--- src/rtl/sm4_round_ctrl.sv ---
// sm4_round_ctrl
// Sequencing controller for an iterative SM4 core.
//   - Accepts a master-key load request, latches the key and pulses cfg
//     towards key expansion, then waits for key_ready to go low and then
//     high again. Only after that are the round keys considered valid.
//   - Accepts data-block requests while keys are valid and steps one
//     iterative round engine through ROUND_NUM rounds of ROUND_DELAY
//     cycles each, producing the round-key read address (ascending for
//     encrypt, descending for decrypt).
//   - Downstream back-pressure (out_stall) is forwarded as stall and
//     freezes the round sequencing while a block is running.
// Ports:
//   clk, rst_n              clock (rising edge), async active-low reset
//   key_req/key_mk/key_ack  master-key load handshake (key_mk = {MK0..MK3})
//   cfg, cfg_mk0..cfg_mk3   key-expansion start pulse and latched key words
//   key_ready               all round keys written (from key expansion)
//   keys_valid              round keys usable (READY or RUN)
//   blk_valid/blk_mode/blk_ready  block request handshake, mode 1 = decrypt
//   out_stall, stall        downstream hold in, forwarded hold out
//   rnd_start, rnd_step     first cycle of round 0, last cycle of a round
//   rk_addr                 round-key address for the current round
//   blk_done                one-cycle pulse after the last round
//   busy                    controller is configuring keys or running a block
module sm4_round_ctrl #(
  parameter int ROUND_NUM   = 32,
  parameter int ROUND_DELAY = 4,
  parameter int WORD_WIDTH  = 32,
  parameter int ADDR_WIDTH  = 5
) (
  input  logic                    clk,
  input  logic                    rst_n,
  input  logic                    key_req,
  input  logic [4*WORD_WIDTH-1:0] key_mk,
  output logic                    key_ack,
  output logic                    cfg,
  output logic [WORD_WIDTH-1:0]   cfg_mk0,
  output logic [WORD_WIDTH-1:0]   cfg_mk1,
  output logic [WORD_WIDTH-1:0]   cfg_mk2,
  output logic [WORD_WIDTH-1:0]   cfg_mk3,
  input  logic                    key_ready,
  output logic                    keys_valid,
  input  logic                    blk_valid,
  input  logic                    blk_mode,
  output logic                    blk_ready,
  input  logic                    out_stall,
  output logic                    stall,
  output logic                    rnd_start,
  output logic                    rnd_step,
  output logic [ADDR_WIDTH-1:0]   rk_addr,
  output logic                    blk_done,
  output logic                    busy
);

  localparam int DLY_W = (ROUND_DELAY > 1) ? $clog2(ROUND_DELAY) : 1;
  localparam logic [DLY_W-1:0]      DLY_LAST = DLY_W'(ROUND_DELAY - 1);
  localparam logic [ADDR_WIDTH-1:0] RND_LAST = ADDR_WIDTH'(ROUND_NUM - 1);

  typedef enum logic [2:0] {
    S_IDLE,
    S_CFG,
    S_WAIT_LO,
    S_WAIT_HI,
    S_READY,
    S_RUN
  } state_t;

  state_t                  state_reg;
  state_t                  state_next;
  logic                    decrypt_reg;
  logic [ADDR_WIDTH-1:0]   rnd_cnt_reg;
  logic [DLY_W-1:0]        dly_cnt_reg;
  logic [ADDR_WIDTH-1:0]   rk_addr_reg;
  logic                    rnd_start_reg;
  logic                    blk_done_reg;
  logic [WORD_WIDTH-1:0]   mk_reg [4];

  logic load_key;
  logic blk_accept;
  logic last_round;

  // A key request is only served from IDLE or READY; during RUN it simply
  // stays pending until the block finishes.
  assign load_key   = ((state_reg == S_IDLE) || (state_reg == S_READY)) && key_req;
  assign blk_ready  = (state_reg == S_READY) && !key_req;
  assign blk_accept = blk_ready && blk_valid;
  assign rnd_step   = (state_reg == S_RUN) && !out_stall && (dly_cnt_reg == DLY_LAST);
  assign last_round = (rnd_cnt_reg == RND_LAST);

  assign key_ack    = (state_reg == S_CFG);
  assign cfg        = (state_reg == S_CFG);
  assign keys_valid = (state_reg == S_READY) || (state_reg == S_RUN);
  assign busy       = (state_reg != S_IDLE) && (state_reg != S_READY);
  assign stall      = out_stall;
  assign rnd_start  = rnd_start_reg;
  assign blk_done   = blk_done_reg;
  assign rk_addr    = rk_addr_reg;
  assign cfg_mk0    = mk_reg[0];
  assign cfg_mk1    = mk_reg[1];
  assign cfg_mk2    = mk_reg[2];
  assign cfg_mk3    = mk_reg[3];

  always_ff @(posedge clk or negedge rst_n) begin
    if (!rst_n) begin
      state_reg <= S_IDLE;
    end else begin
      state_reg <= state_next;
    end
  end

  always_comb begin
    state_next = state_reg;
    case (state_reg)
      S_IDLE: begin
        if (key_req) state_next = S_CFG;
      end
      S_CFG: begin
        state_next = S_WAIT_LO;
      end
      S_WAIT_LO: begin
        // key_ready may still be high from the previous key; it must be
        // seen low once before a high level means the new keys are in.
        if (!key_ready) state_next = S_WAIT_HI;
      end
      S_WAIT_HI: begin
        if (key_ready) state_next = S_READY;
      end
      S_READY: begin
        if (key_req) begin
          state_next = S_CFG;
        end else if (blk_valid) begin
          state_next = S_RUN;
        end else if (!key_ready) begin
          state_next = S_IDLE;
        end
      end
      S_RUN: begin
        if (rnd_step && last_round) state_next = S_READY;
      end
      default: begin
        state_next = S_IDLE;
      end
    endcase
  end

  // Key words: MK0 sits in the most significant word of key_mk.
  always_ff @(posedge clk or negedge rst_n) begin
    if (!rst_n) begin
      for (int i = 0; i < 4; i++) mk_reg[i] <= '0;
    end else if (load_key) begin
      for (int i = 0; i < 4; i++) mk_reg[i] <= key_mk[(4-i)*WORD_WIDTH-1 -: WORD_WIDTH];
    end
  end

  // Round sequencing. Everything here is frozen while out_stall is high
  // inside RUN, which shifts all later events by one cycle per stall.
  always_ff @(posedge clk or negedge rst_n) begin
    if (!rst_n) begin
      decrypt_reg   <= 1'b0;
      rnd_cnt_reg   <= '0;
      dly_cnt_reg   <= '0;
      rk_addr_reg   <= '0;
      rnd_start_reg <= 1'b0;
      blk_done_reg  <= 1'b0;
    end else begin
      rnd_start_reg <= blk_accept;
      blk_done_reg  <= rnd_step && last_round;
      if (blk_accept) begin
        decrypt_reg <= blk_mode;
        rnd_cnt_reg <= '0;
        dly_cnt_reg <= '0;
        rk_addr_reg <= blk_mode ? RND_LAST : '0;
      end else if ((state_reg == S_RUN) && !out_stall) begin
        if (rnd_step) begin
          dly_cnt_reg <= '0;
          // The address is left on the last key after the final round.
          if (!last_round) begin
            rnd_cnt_reg <= rnd_cnt_reg + 1'b1;
            rk_addr_reg <= decrypt_reg ? (rk_addr_reg - 1'b1) : (rk_addr_reg + 1'b1);
          end
        end else begin
          dly_cnt_reg <= dly_cnt_reg + 1'b1;
        end
      end
    end
  end

endmodule

--- config.mk ---
export PLATFORM = ihp-sg13g2
export DESIGN_NAME = sm4_round_ctrl
export DESIGN_NICKNAME = d
export VERILOG_FILES = /design/src/rtl/sm4_round_ctrl.sv
export SDC_FILE = /design/constraint.sdc
export NUM_CORES = 1
export LEC_CHECK = 0
export ABC_AREA = 0
export BUFFER_PORTS_ARGS = -buffer_cell sg13g2_buf_2
export CORE_MARGIN = 20
export CORE_UTILIZATION = 35
export DETAILED_ROUTE_END_ITERATION = 8
export GPL_ROUTABILITY_DRIVEN = 0
export PLACE_DENSITY_LB_ADDON = 0.25
export SETUP_SLACK_MARGIN = 0.02
export SLEW_MARGIN = 40
export SYNTH_ARGS = -nofsm -noshare
export SYNTH_HDL_FRONTEND = slang
export SYNTH_SLANG_ARGS = --single-unit
--- constraint.sdc ---
create_clock -name clk -period 1.3 [get_ports clk]
set_input_delay 0.13 -clock clk [delete_from_list [all_inputs] [get_ports clk]]
set_output_delay 0.13 -clock clk [all_outputs]
set_load 0.02 [all_outputs]
**After elaboration in Yosys (flattened, before gate mapping)**

Cells that the tools add are included.
Widths: inputs -> output; s select.

- Input bits: 135
- Flip-flop bits (word level): 146
- Output and inout port bits: 142
- Word-level logic and storage cells: 67

- Reduce and logical (&&, ||, !) cells: 17
- Muxes and demuxes: 21
- Equal/unequal tests: 14
- Add/sub/neg operators: 4

Operators with widths:

| kind | count |
|---|---|
| $mux 5 | 10 |
| $mux 3 | 7 |
| $pmux 3 s6 | 1 |
| $add 5x1->5 const B | 2 |
| $ne 2x2->1 const B | 4 |
| $logic_and 1x1->1 | 7 |
| $eq 3x2->1 const B | 2 |
| $eq 3x3->1 const B | 2 |
| $mux 2 | 3 |
| $eq 5x5->1 const B | 1 |
| $reduce_and 5->1 | 1 |
| $sub 5x1->5 const B | 1 |
| $ne 4x4->1 const B | 1 |
| $reduce_bool 2->1 | 2 |
| $eq 3x1->1 const B | 1 |
| $logic_not 3->1 | 1 |
| $ne 3x3->1 const B | 1 |
| $reduce_and 3->1 | 1 |
| $reduce_bool 3->1 | 1 |
| $add 2x1->2 const B | 1 |
| $eq 2x2->1 const B | 1 |
| $logic_not 1->1 | 2 |
| $logic_or 1x1->1 | 2 |
| $ne 2x1->1 const B | 1 |

**Longest topological paths before layout**

Gate-level depths: netlist of run 1.

- Depth after elaboration: 6
- Gate-level depth with buffers: 6
- Depth with buffers taken out: 5

**Least setup slack after synthesis of run 1**

No wires, ideal clock.

- Path type: register to register
- Start point: register state_reg[2]
- End point: register decrypt_reg
- Cell stages (with the launch flop): 6
- Required time: 1178 ps
- Path buffers: 0
- Data arrival time: 966 ps
- Library setup time: 122 ps
- Path slack: 212 ps
- Clock period less this slack: 1088 ps
- Cells stage by stage: dfrbpq_1 > inv_1 > nor4_2 > nand2_2 > inv_2 > mux2_1

- Cells in the longest elaborated chain, start to end: 3

RTL lines:

| what | line | text |
|---|---|---|
| from (decl) | 67 | `state_t state_reg;` |
| from (signal assigned) | 106 | `state_reg <= state_next;` |
| $eq 3x3->1 | 84 | `assign blk_ready = (state_reg == S_READY) && !key_req;` |
| $logic_and 1x1->1 | 84 |  |
| named net blk_ready | 44 | `output logic blk_ready,` |
| $logic_and 1x1->1 | 85 | `assign blk_accept = blk_ready && blk_valid;` |
| named net blk_accept | 78 | `logic blk_accept;` |
| to (signal assigned) | 168 | `decrypt_reg <= blk_mode;` |
| to (decl) | 69 | `logic decrypt_reg;` |

The timed path passes the listed nets, and every way through them passes these cells.
A chain may end at the register's enable or synchronous reset.

**Worst setup path after layout of run 1**

- Start point: register state_reg[1]
- End point: output rnd_step

- Cells in the longest elaborated chain, start to end: 3

RTL lines:

| what | line | text |
|---|---|---|
| $eq 3x3->1 | 86 | `assign rnd_step = (state_reg == S_RUN) && !out_stall && (dly_cnt_reg == DLY_LAST);` |
| $logic_and 1x1->1 (2 in series) | 86 |  |
| to (decl) | 48 | `output logic rnd_step,` |

No other way between the ends.

==> results of run 1 <==
-- logic make-up (layout without fill, tap and decap cells) --
family / count (synthesis) / after routing / share of synthesized area
AO/OA/AOI/OAI: 16 / 16 / 0.0161
XOR/XNOR: 11 / 11 / 0.0152
buffers and inverters: 23 / 538 / 0.0249
flip-flops: 146 / 146 / 0.681
multiplexers: 129 / 129 / 0.223
AND/OR/NAND/NOR: 43 / 43 / 0.0394
-- synth_stat cells, types with 4 or more instances --
master	instances	share of area
nand2_1	4	0.0028
mux2_1	129	0.22
inv_1	5	0.0026
nor2b_1	7	0.0061
buf_4	14	0.019
nor2_1	12	0.0083
a21oi_1	6	0.0052
nor3_1	4	0.0035
dfrbpq_1	146	0.68
o21ai_1	4	0.0035
xnor2_1	10	0.014
-- layout make-up --
type	instances	area [sq um]	area share
clock inverters	14	76.2	0.00446
repair buffers	469	5220	0.305
inverters	6	39.9	0.00233
clock buffers	49	1500	0.0880
multi-input cells	199	3100	0.181
flip-flops and latches	146	7160	0.419
-- stage by stage --
stage	setup slack, ns	setup TNS [ns]
floorplan	0.212	0
global placement	0.137	0
detailed placement	0.0606	0
CTS	0.0379	0
global route	-0.00995	-0.00995
finish	0.0774	0
-- cells in the final DEF (no fill, tap or decap), types with 3 or more instances in the layout --
cell type,n
buf_2,287
dfrbpq_1,143
dlygate4sd3_1,131
mux2_1,129
buf_1,40
buf_8,36
inv_1,18
buf_16,16
nor2_1,11
xnor2_1,10
buf_4,8
nor2b_1,6
a21oi_1,6
nand2_1,4
o21ai_1,4
nor3_2,3
and3_1,3
and2_1,3
a221oi_1,3
nor3_1,3
dfrbpq_2,3
-- per-layer routing --
metal	GRT usage	up-vias
Metal1	-	2440
Metal2	0.210	2212
Metal3	0.131	71
Metal5	0	-
Metal4	0.000787	2
-- how the worst max path moves through the flow --
stage	endpoint	slack, ns	depth (start not counted)
floorplan	decrypt_reg	0.21	5
global placement	cfg_mk1[4]	0.14	6
detailed placement	rnd_cnt_reg[1]	0.06	7
CTS	rnd_step	0.04	6
global route	rnd_step	-0.01	6
finish	rnd_step	0.08	6
-- power breakdown --
group | switching, mW | internal (mW)
registers | 0.821 | 9.04
logic | 2.79 | 2.96
clock network | 1.57 | 3.68
total | 5.18 | 15.7
-- worst min-delay path: cells and delay by family --
kind,cells,cell delay [ns]
compound gates,2,0.15
buf+inv,1,0.07
-- repair_timing --
item | in CTS | in global routing
hold endpoints to repair | 135 | 0
gates resized for setup | 7 | 7
cloned | 0 | 0
hold buffers | 131 | 0
setup buffers | 6 | 1
setup endpoints to repair | 1 | 26
pin swaps | 1 | 2
==> results.py, run 1 <==
metrics = {
    "status": {
        "status": "complete, but fails checks",
        "violations": "fanout limit",
    },
    "grt": {
        "grt_pass1_vias": 5363,
        "grt_start_max_net_pins": 17,
        "grt_usage": 0.0832,
        "antenna_found_initial": 0,
        "grt-ovfl-total": 0,
        "grt_pass1_wl_um": 41500,
    },
    "power": {
        "finalPower_mw": 20.9,
        "powerDensity_mw_per_mm2": 1220,
        "vdd_drop_max_mv": 10.2,
        "p_leak_nw": 952,
    },
    "setup_path": {
        "setup.worst_path.end_class": "output pin",
        "required_ns": 1.17,
        "reg2reg_depth": 8,
        "crit_path_start": "state_reg[1]",
        "path_class": "register to output pin",
        "worst-r2r-setup-slack_ns": 0.11,
        "slowest_stage": "dfrbpq_2",
        "cpPeakStageDelay_ns": 0.23,
        "cpMostUsedCell": "buf_8",
        "cp_num_buf_inv": 4,
        "arrival_ns": 1.09,
        "r2r-start": "state_reg[1]",
        "crit_chain": "nor2b_2 -> nand4_1 -> buf_2 -> buf_8 -> inv_4 -> buf_8",
        "r2r-end": "rk_addr[1]",
        "start_kind": "register",
        "critical_path.max_fanout": 8,
        "crit_family": "buffers and inverters",
    },
    "die": {
        "tapCellCount": 0,
        "fp.dieH_um": 213,
        "initial_utilization": 0.357,
        "die_area_sq_mm": 0.0454,
        "io_pins": 277,
        "core-area_sq_mm": 0.0294,
        "rows": 45,
        "fp.dieW_um": 213,
    },
    "flow_run": {
        "drv_cap": 0,
    },
    "routing": {
        "wl_metal2_um": 15400,
        "top_layer": "Metal5",
        "first_iter_violations": 135,
        "wl_metal3_um": 12600,
        "wl_metal4_um": 369,
        "vias": 4725,
        "wl_um": 28400,
        "ant_nets": 0,
        "drc_errors": 0,
        "dr.pass1.iters": 4,
        "wl_per_cell_um": 32.2,
        "via_per_inst": 5.35,
    },
    "finish": {
        "n_fill_cell": 1419,
        "nets": 1006,
        "utilization": 0.582,
        "drive_above_1_share": 0.408,
        "syn_to_final_growth_pct": 62.9,
        "final_area_sq_mm": 0.0171,
        "final-instance-count-excl-fill": 883,
        "antenna_cells": 0,
    },
    "clock_tree": {
        "cts_tree": "done",
        "root_buffer": "buf_8",
        "clk_latency_ns": 0.37,
        "cts_max_path_buffers": 3,
        "cts.clk_slew.worst_paths_ns": 0.03,
        "h-tree-depth": 5,
        "clkSinkCount": 146,
        "cts_buffers": 49,
    },
    "yosys": {
        "yosysSeqAreaShare": 0.681,
        "syn_area_sq_mm": 0.0105,
        "synth_warnings": 1,
        "synthCells": 368,
        "syn_area_per_cell_sq_um": 28.5,
        "yosysUniqueCellTypes": 28,
        "syn_nets": 503,
        "ys_dominant_reg_cell": "dfrbpq_1",
        "ys_ff_latch": 146,
    },
    "hold_path": {
        "holdCritStartpoint": "key_ready",
        "min_path_type": "input port to register",
        "hold_depth": 3,
        "holdPathEnd": "state_reg[2]",
    },
    "timing": {
        "min_period_over_period": 0.940,
        "setup_viol": 0,
        "drv_fanout": 1,
        "final-hold-violation-count": 0,
        "finalMaxSlewViolations": 0,
        "rsz0062_at_grt": "true",
        "skew_ns": 0.00564,
        "slew-limit-headroom": 0.901,
        "worst-slew-pin-transition_ns": 0.247,
        "min_period_ns": 1.22,
        "fmax_mhz": 818,
        "holdWs_ns": 0.0267,
    },
    "placement": {
        "placed_cells": 683,
        "dpl-instance-area_sq_mm": 0.0133,
        "dpl.hpwl_um": 20800,
        "portBuffers": 276,
    },
}
Power figures use the tool's default switching activity.
==> run 2, diff against run 1 <==
CORE_ASPECT_RATIO = 0.8   (was not set)
==> run 2 against run 1 <==
Effect of this change: largest power group unchanged; the run still ends with fanout limit unresolved; sequential power barely moved; flip-flop and latch count did not move; critical endpoint unchanged; routed wire length rose by 0.37%; fmax fell by 1.6%.
==> results.py, run 2 (synthesis gave the netlist of run 1 again) <==
metrics = {
    "status": {
        "status": "complete, but fails checks",
        "violations": "fanout limit",
    },
    "routing": {
        "via_per_inst": 5.35,
        "vias": 4711,
        "drc_errors": 0,
        "wl_um": 28500,
        "first_iter_violations": 200,
        "wl_per_cell_um": 32.4,
        "dr.pass1.iters": 4,
        "ant_nets": 0,
    },
    "timing": {
        "final-hold-violation-count": 0,
        "rsz0062_at_grt": "false",
        "finalSetupTns_ns": 0,
        "skew_ns": 0.0184,
        "min_period_ns": 1.24,
        "finalMaxSlewViolations": 0,
        "setup_viol": 0,
        "drv_fanout": 1,
        "fmax_mhz": 805,
        "worst-slew-pin-transition_ns": 0.232,
        "min_period_over_period": 0.956,
        "slew-limit-headroom": 0.907,
    },
    "die": {
        "rows": 40,
        "fp.dieW_um": 234,
        "die_area_sq_mm": 0.0455,
        "tapCellCount": 0,
        "fp.dieH_um": 195,
        "core-area_sq_mm": 0.0292,
        "io_pins": 277,
        "initial_utilization": 0.359,
    },
    "clock_tree": {
        "root_buffer": "buf_8",
        "clk_latency_ns": 0.38,
        "clkSinkCount": 146,
        "cts_tree": "done",
        "cts.clk_slew.worst_paths_ns": 0.02,
        "h-tree-depth": 5,
        "cts_buffers": 49,
        "cts_max_path_buffers": 3,
    },
    "setup_path": {
        "arrival_ns": 1.11,
        "worst-r2r-setup-slack_ns": 0.15,
        "r2r-end": "cfg_mk3[1]",
        "slowest_stage": "dfrbpq_1",
        "setup.worst_path.end_class": "output pin",
        "required_ns": 1.17,
        "path_class": "register to output pin",
        "start_kind": "register",
        "cpPeakStageDelay_ns": 0.20,
        "r2r-start": "state_reg[1]",
        "cp_num_buf_inv": 3,
        "crit_family": "simple AND/OR/NAND/NOR gates",
        "reg2reg_depth": 6,
        "crit_chain": "nor2b_1 -> nand4_1 -> buf_4 -> inv_1 -> buf_2",
        "critical_path.max_fanout": 8,
    },
    "placement": {
        "dpl.hpwl_um": 20800,
        "placed_cells": 683,
        "dpl-instance-area_sq_mm": 0.0133,
        "portBuffers": 276,
    },
    "finish": {
        "final-instance-count-excl-fill": 881,
        "syn_to_final_growth_pct": 62.2,
        "n_fill_cell": 1393,
        "most-common-layout-cells": "buf_2 (287), dfrbpq_1 (146), dlygate4sd3_1 (131), mux2_1 (129), buf_1 (43)",
        "final_area_sq_mm": 0.0170,
        "antenna_cells": 0,
        "drive_above_1_share": 0.396,
        "nets": 1004,
        "layout_commonest_cell": "buf_2",
    },
    "grt": {
        "grt_usage": 0.0820,
        "grt_start_max_net_pins": 17,
        "grt-ovfl-total": 0,
        "grt_pass1_wl_um": 42000,
        "grt_pass1_vias": 5354,
        "antenna_found_initial": 0,
    },
    "flow_run": {
        "drv_cap": 0,
    },
    "hold_path": {
        "holdCritStartpoint": "key_ready",
        "hold_depth": 3,
        "holdPathEnd": "state_reg[2]",
        "min_path_type": "input port to register",
    },
    "power": {
        "p_leak_nw": 952,
        "vdd_drop_max_mv": 8.44,
        "powerDensity_mw_per_mm2": 1230,
    },
}
[run 2: changes by cell type in the layout (fill, tap and decap cells not counted), moves of 3 or more]
cell / previous run / this run
dfrbpq_1: 143 / 146
buf_1: 40 / 43
buf_4: 8 / 3
dfrbpq_2: 3 / 0
[run 2: report_power, final]
group / switching (mW) / total (mW) / internal, mW
Combinational: 2.78 / 5.72 / 2.93
Sequential: 0.843 / 9.88 / 9.04
Clock: 1.60 / 5.28 / 3.68
Total: 5.22 / 20.9 / 15.6
[run 2: worst max path at each step]
stage / cells after the start / start / end / slack (ns)
2_1_floorplan: 5 / state_reg[2] / decrypt_reg / 0.21
3_3_place_gp: 6 / state_reg[2] / decrypt_reg / 0.21
3_5_place_dp: 6 / state_reg[1] / cfg_mk1[6] / 0.13
4_1_cts: 5 / state_reg[2] / blk_ready / 0.05
5_1_grt: 5 / dly_cnt_reg[0] / rnd_step / 0.01
6_report: 5 / dly_cnt_reg[0] / rnd_step / 0.06
[run 2: timing repair]
item	4_1_cts	5_1_grt
cloned	0	0
pin swaps	2	2
hold buffers	131	0
endpoints found under the hold margin	135	0
resized for setup	1	2
endpoints found under the setup margin	2	2
setup buffers	1	3
[run 2: layer usage]
metal / routed length [um] / track usage / part of all wire / vias to the layer above
Metal3: 13000 / 0.134 / 0.45 / 45
Metal2: 15300 / 0.200 / 0.54 / 2227
Metal4: 254 / 0.000475 / 0.0089 / 0
Metal5: 0 / 0 / 0 / -
Metal1: - / - / - / 2439
[run 2: cell type report]
| class | count | area, sq um | area share |
|---|---|---|---|
| clock buffer | 49 | 1500 | 0.0884 |
| clock inverter | 14 | 76.2 | 0.00448 |
| inverter | 6 | 36.3 | 0.00213 |
| multi-input combinational | 199 | 3080 | 0.181 |
| sequential | 146 | 7150 | 0.420 |
| timing repair buffer | 467 | 5170 | 0.304 |
[run 2: stage by stage]
step                      power [mW]  worst slack (ns)  utilization  hold WS [ns]
after floorplan                 12.9             0.212            -         0.211
after global placement          15.3             0.211        0.453         0.302
after detailed placement        15.4             0.127        0.454         0.299
after CTS                       20.9            0.0477        0.581       0.00626
after global routing            21.7           0.00970        0.582        0.0365
final                           20.9            0.0574        0.582        0.0272
[run 2: worst register-to-register path: cells and delay by family (launching register included)]
kind | cells | stage delay (ns)
AND/OR/NAND/NOR | 2 | 0.23
multiplexers | 1 | 0.19
buffers and inverters | 3 | 0.43
flip-flops | 1 | 0.19
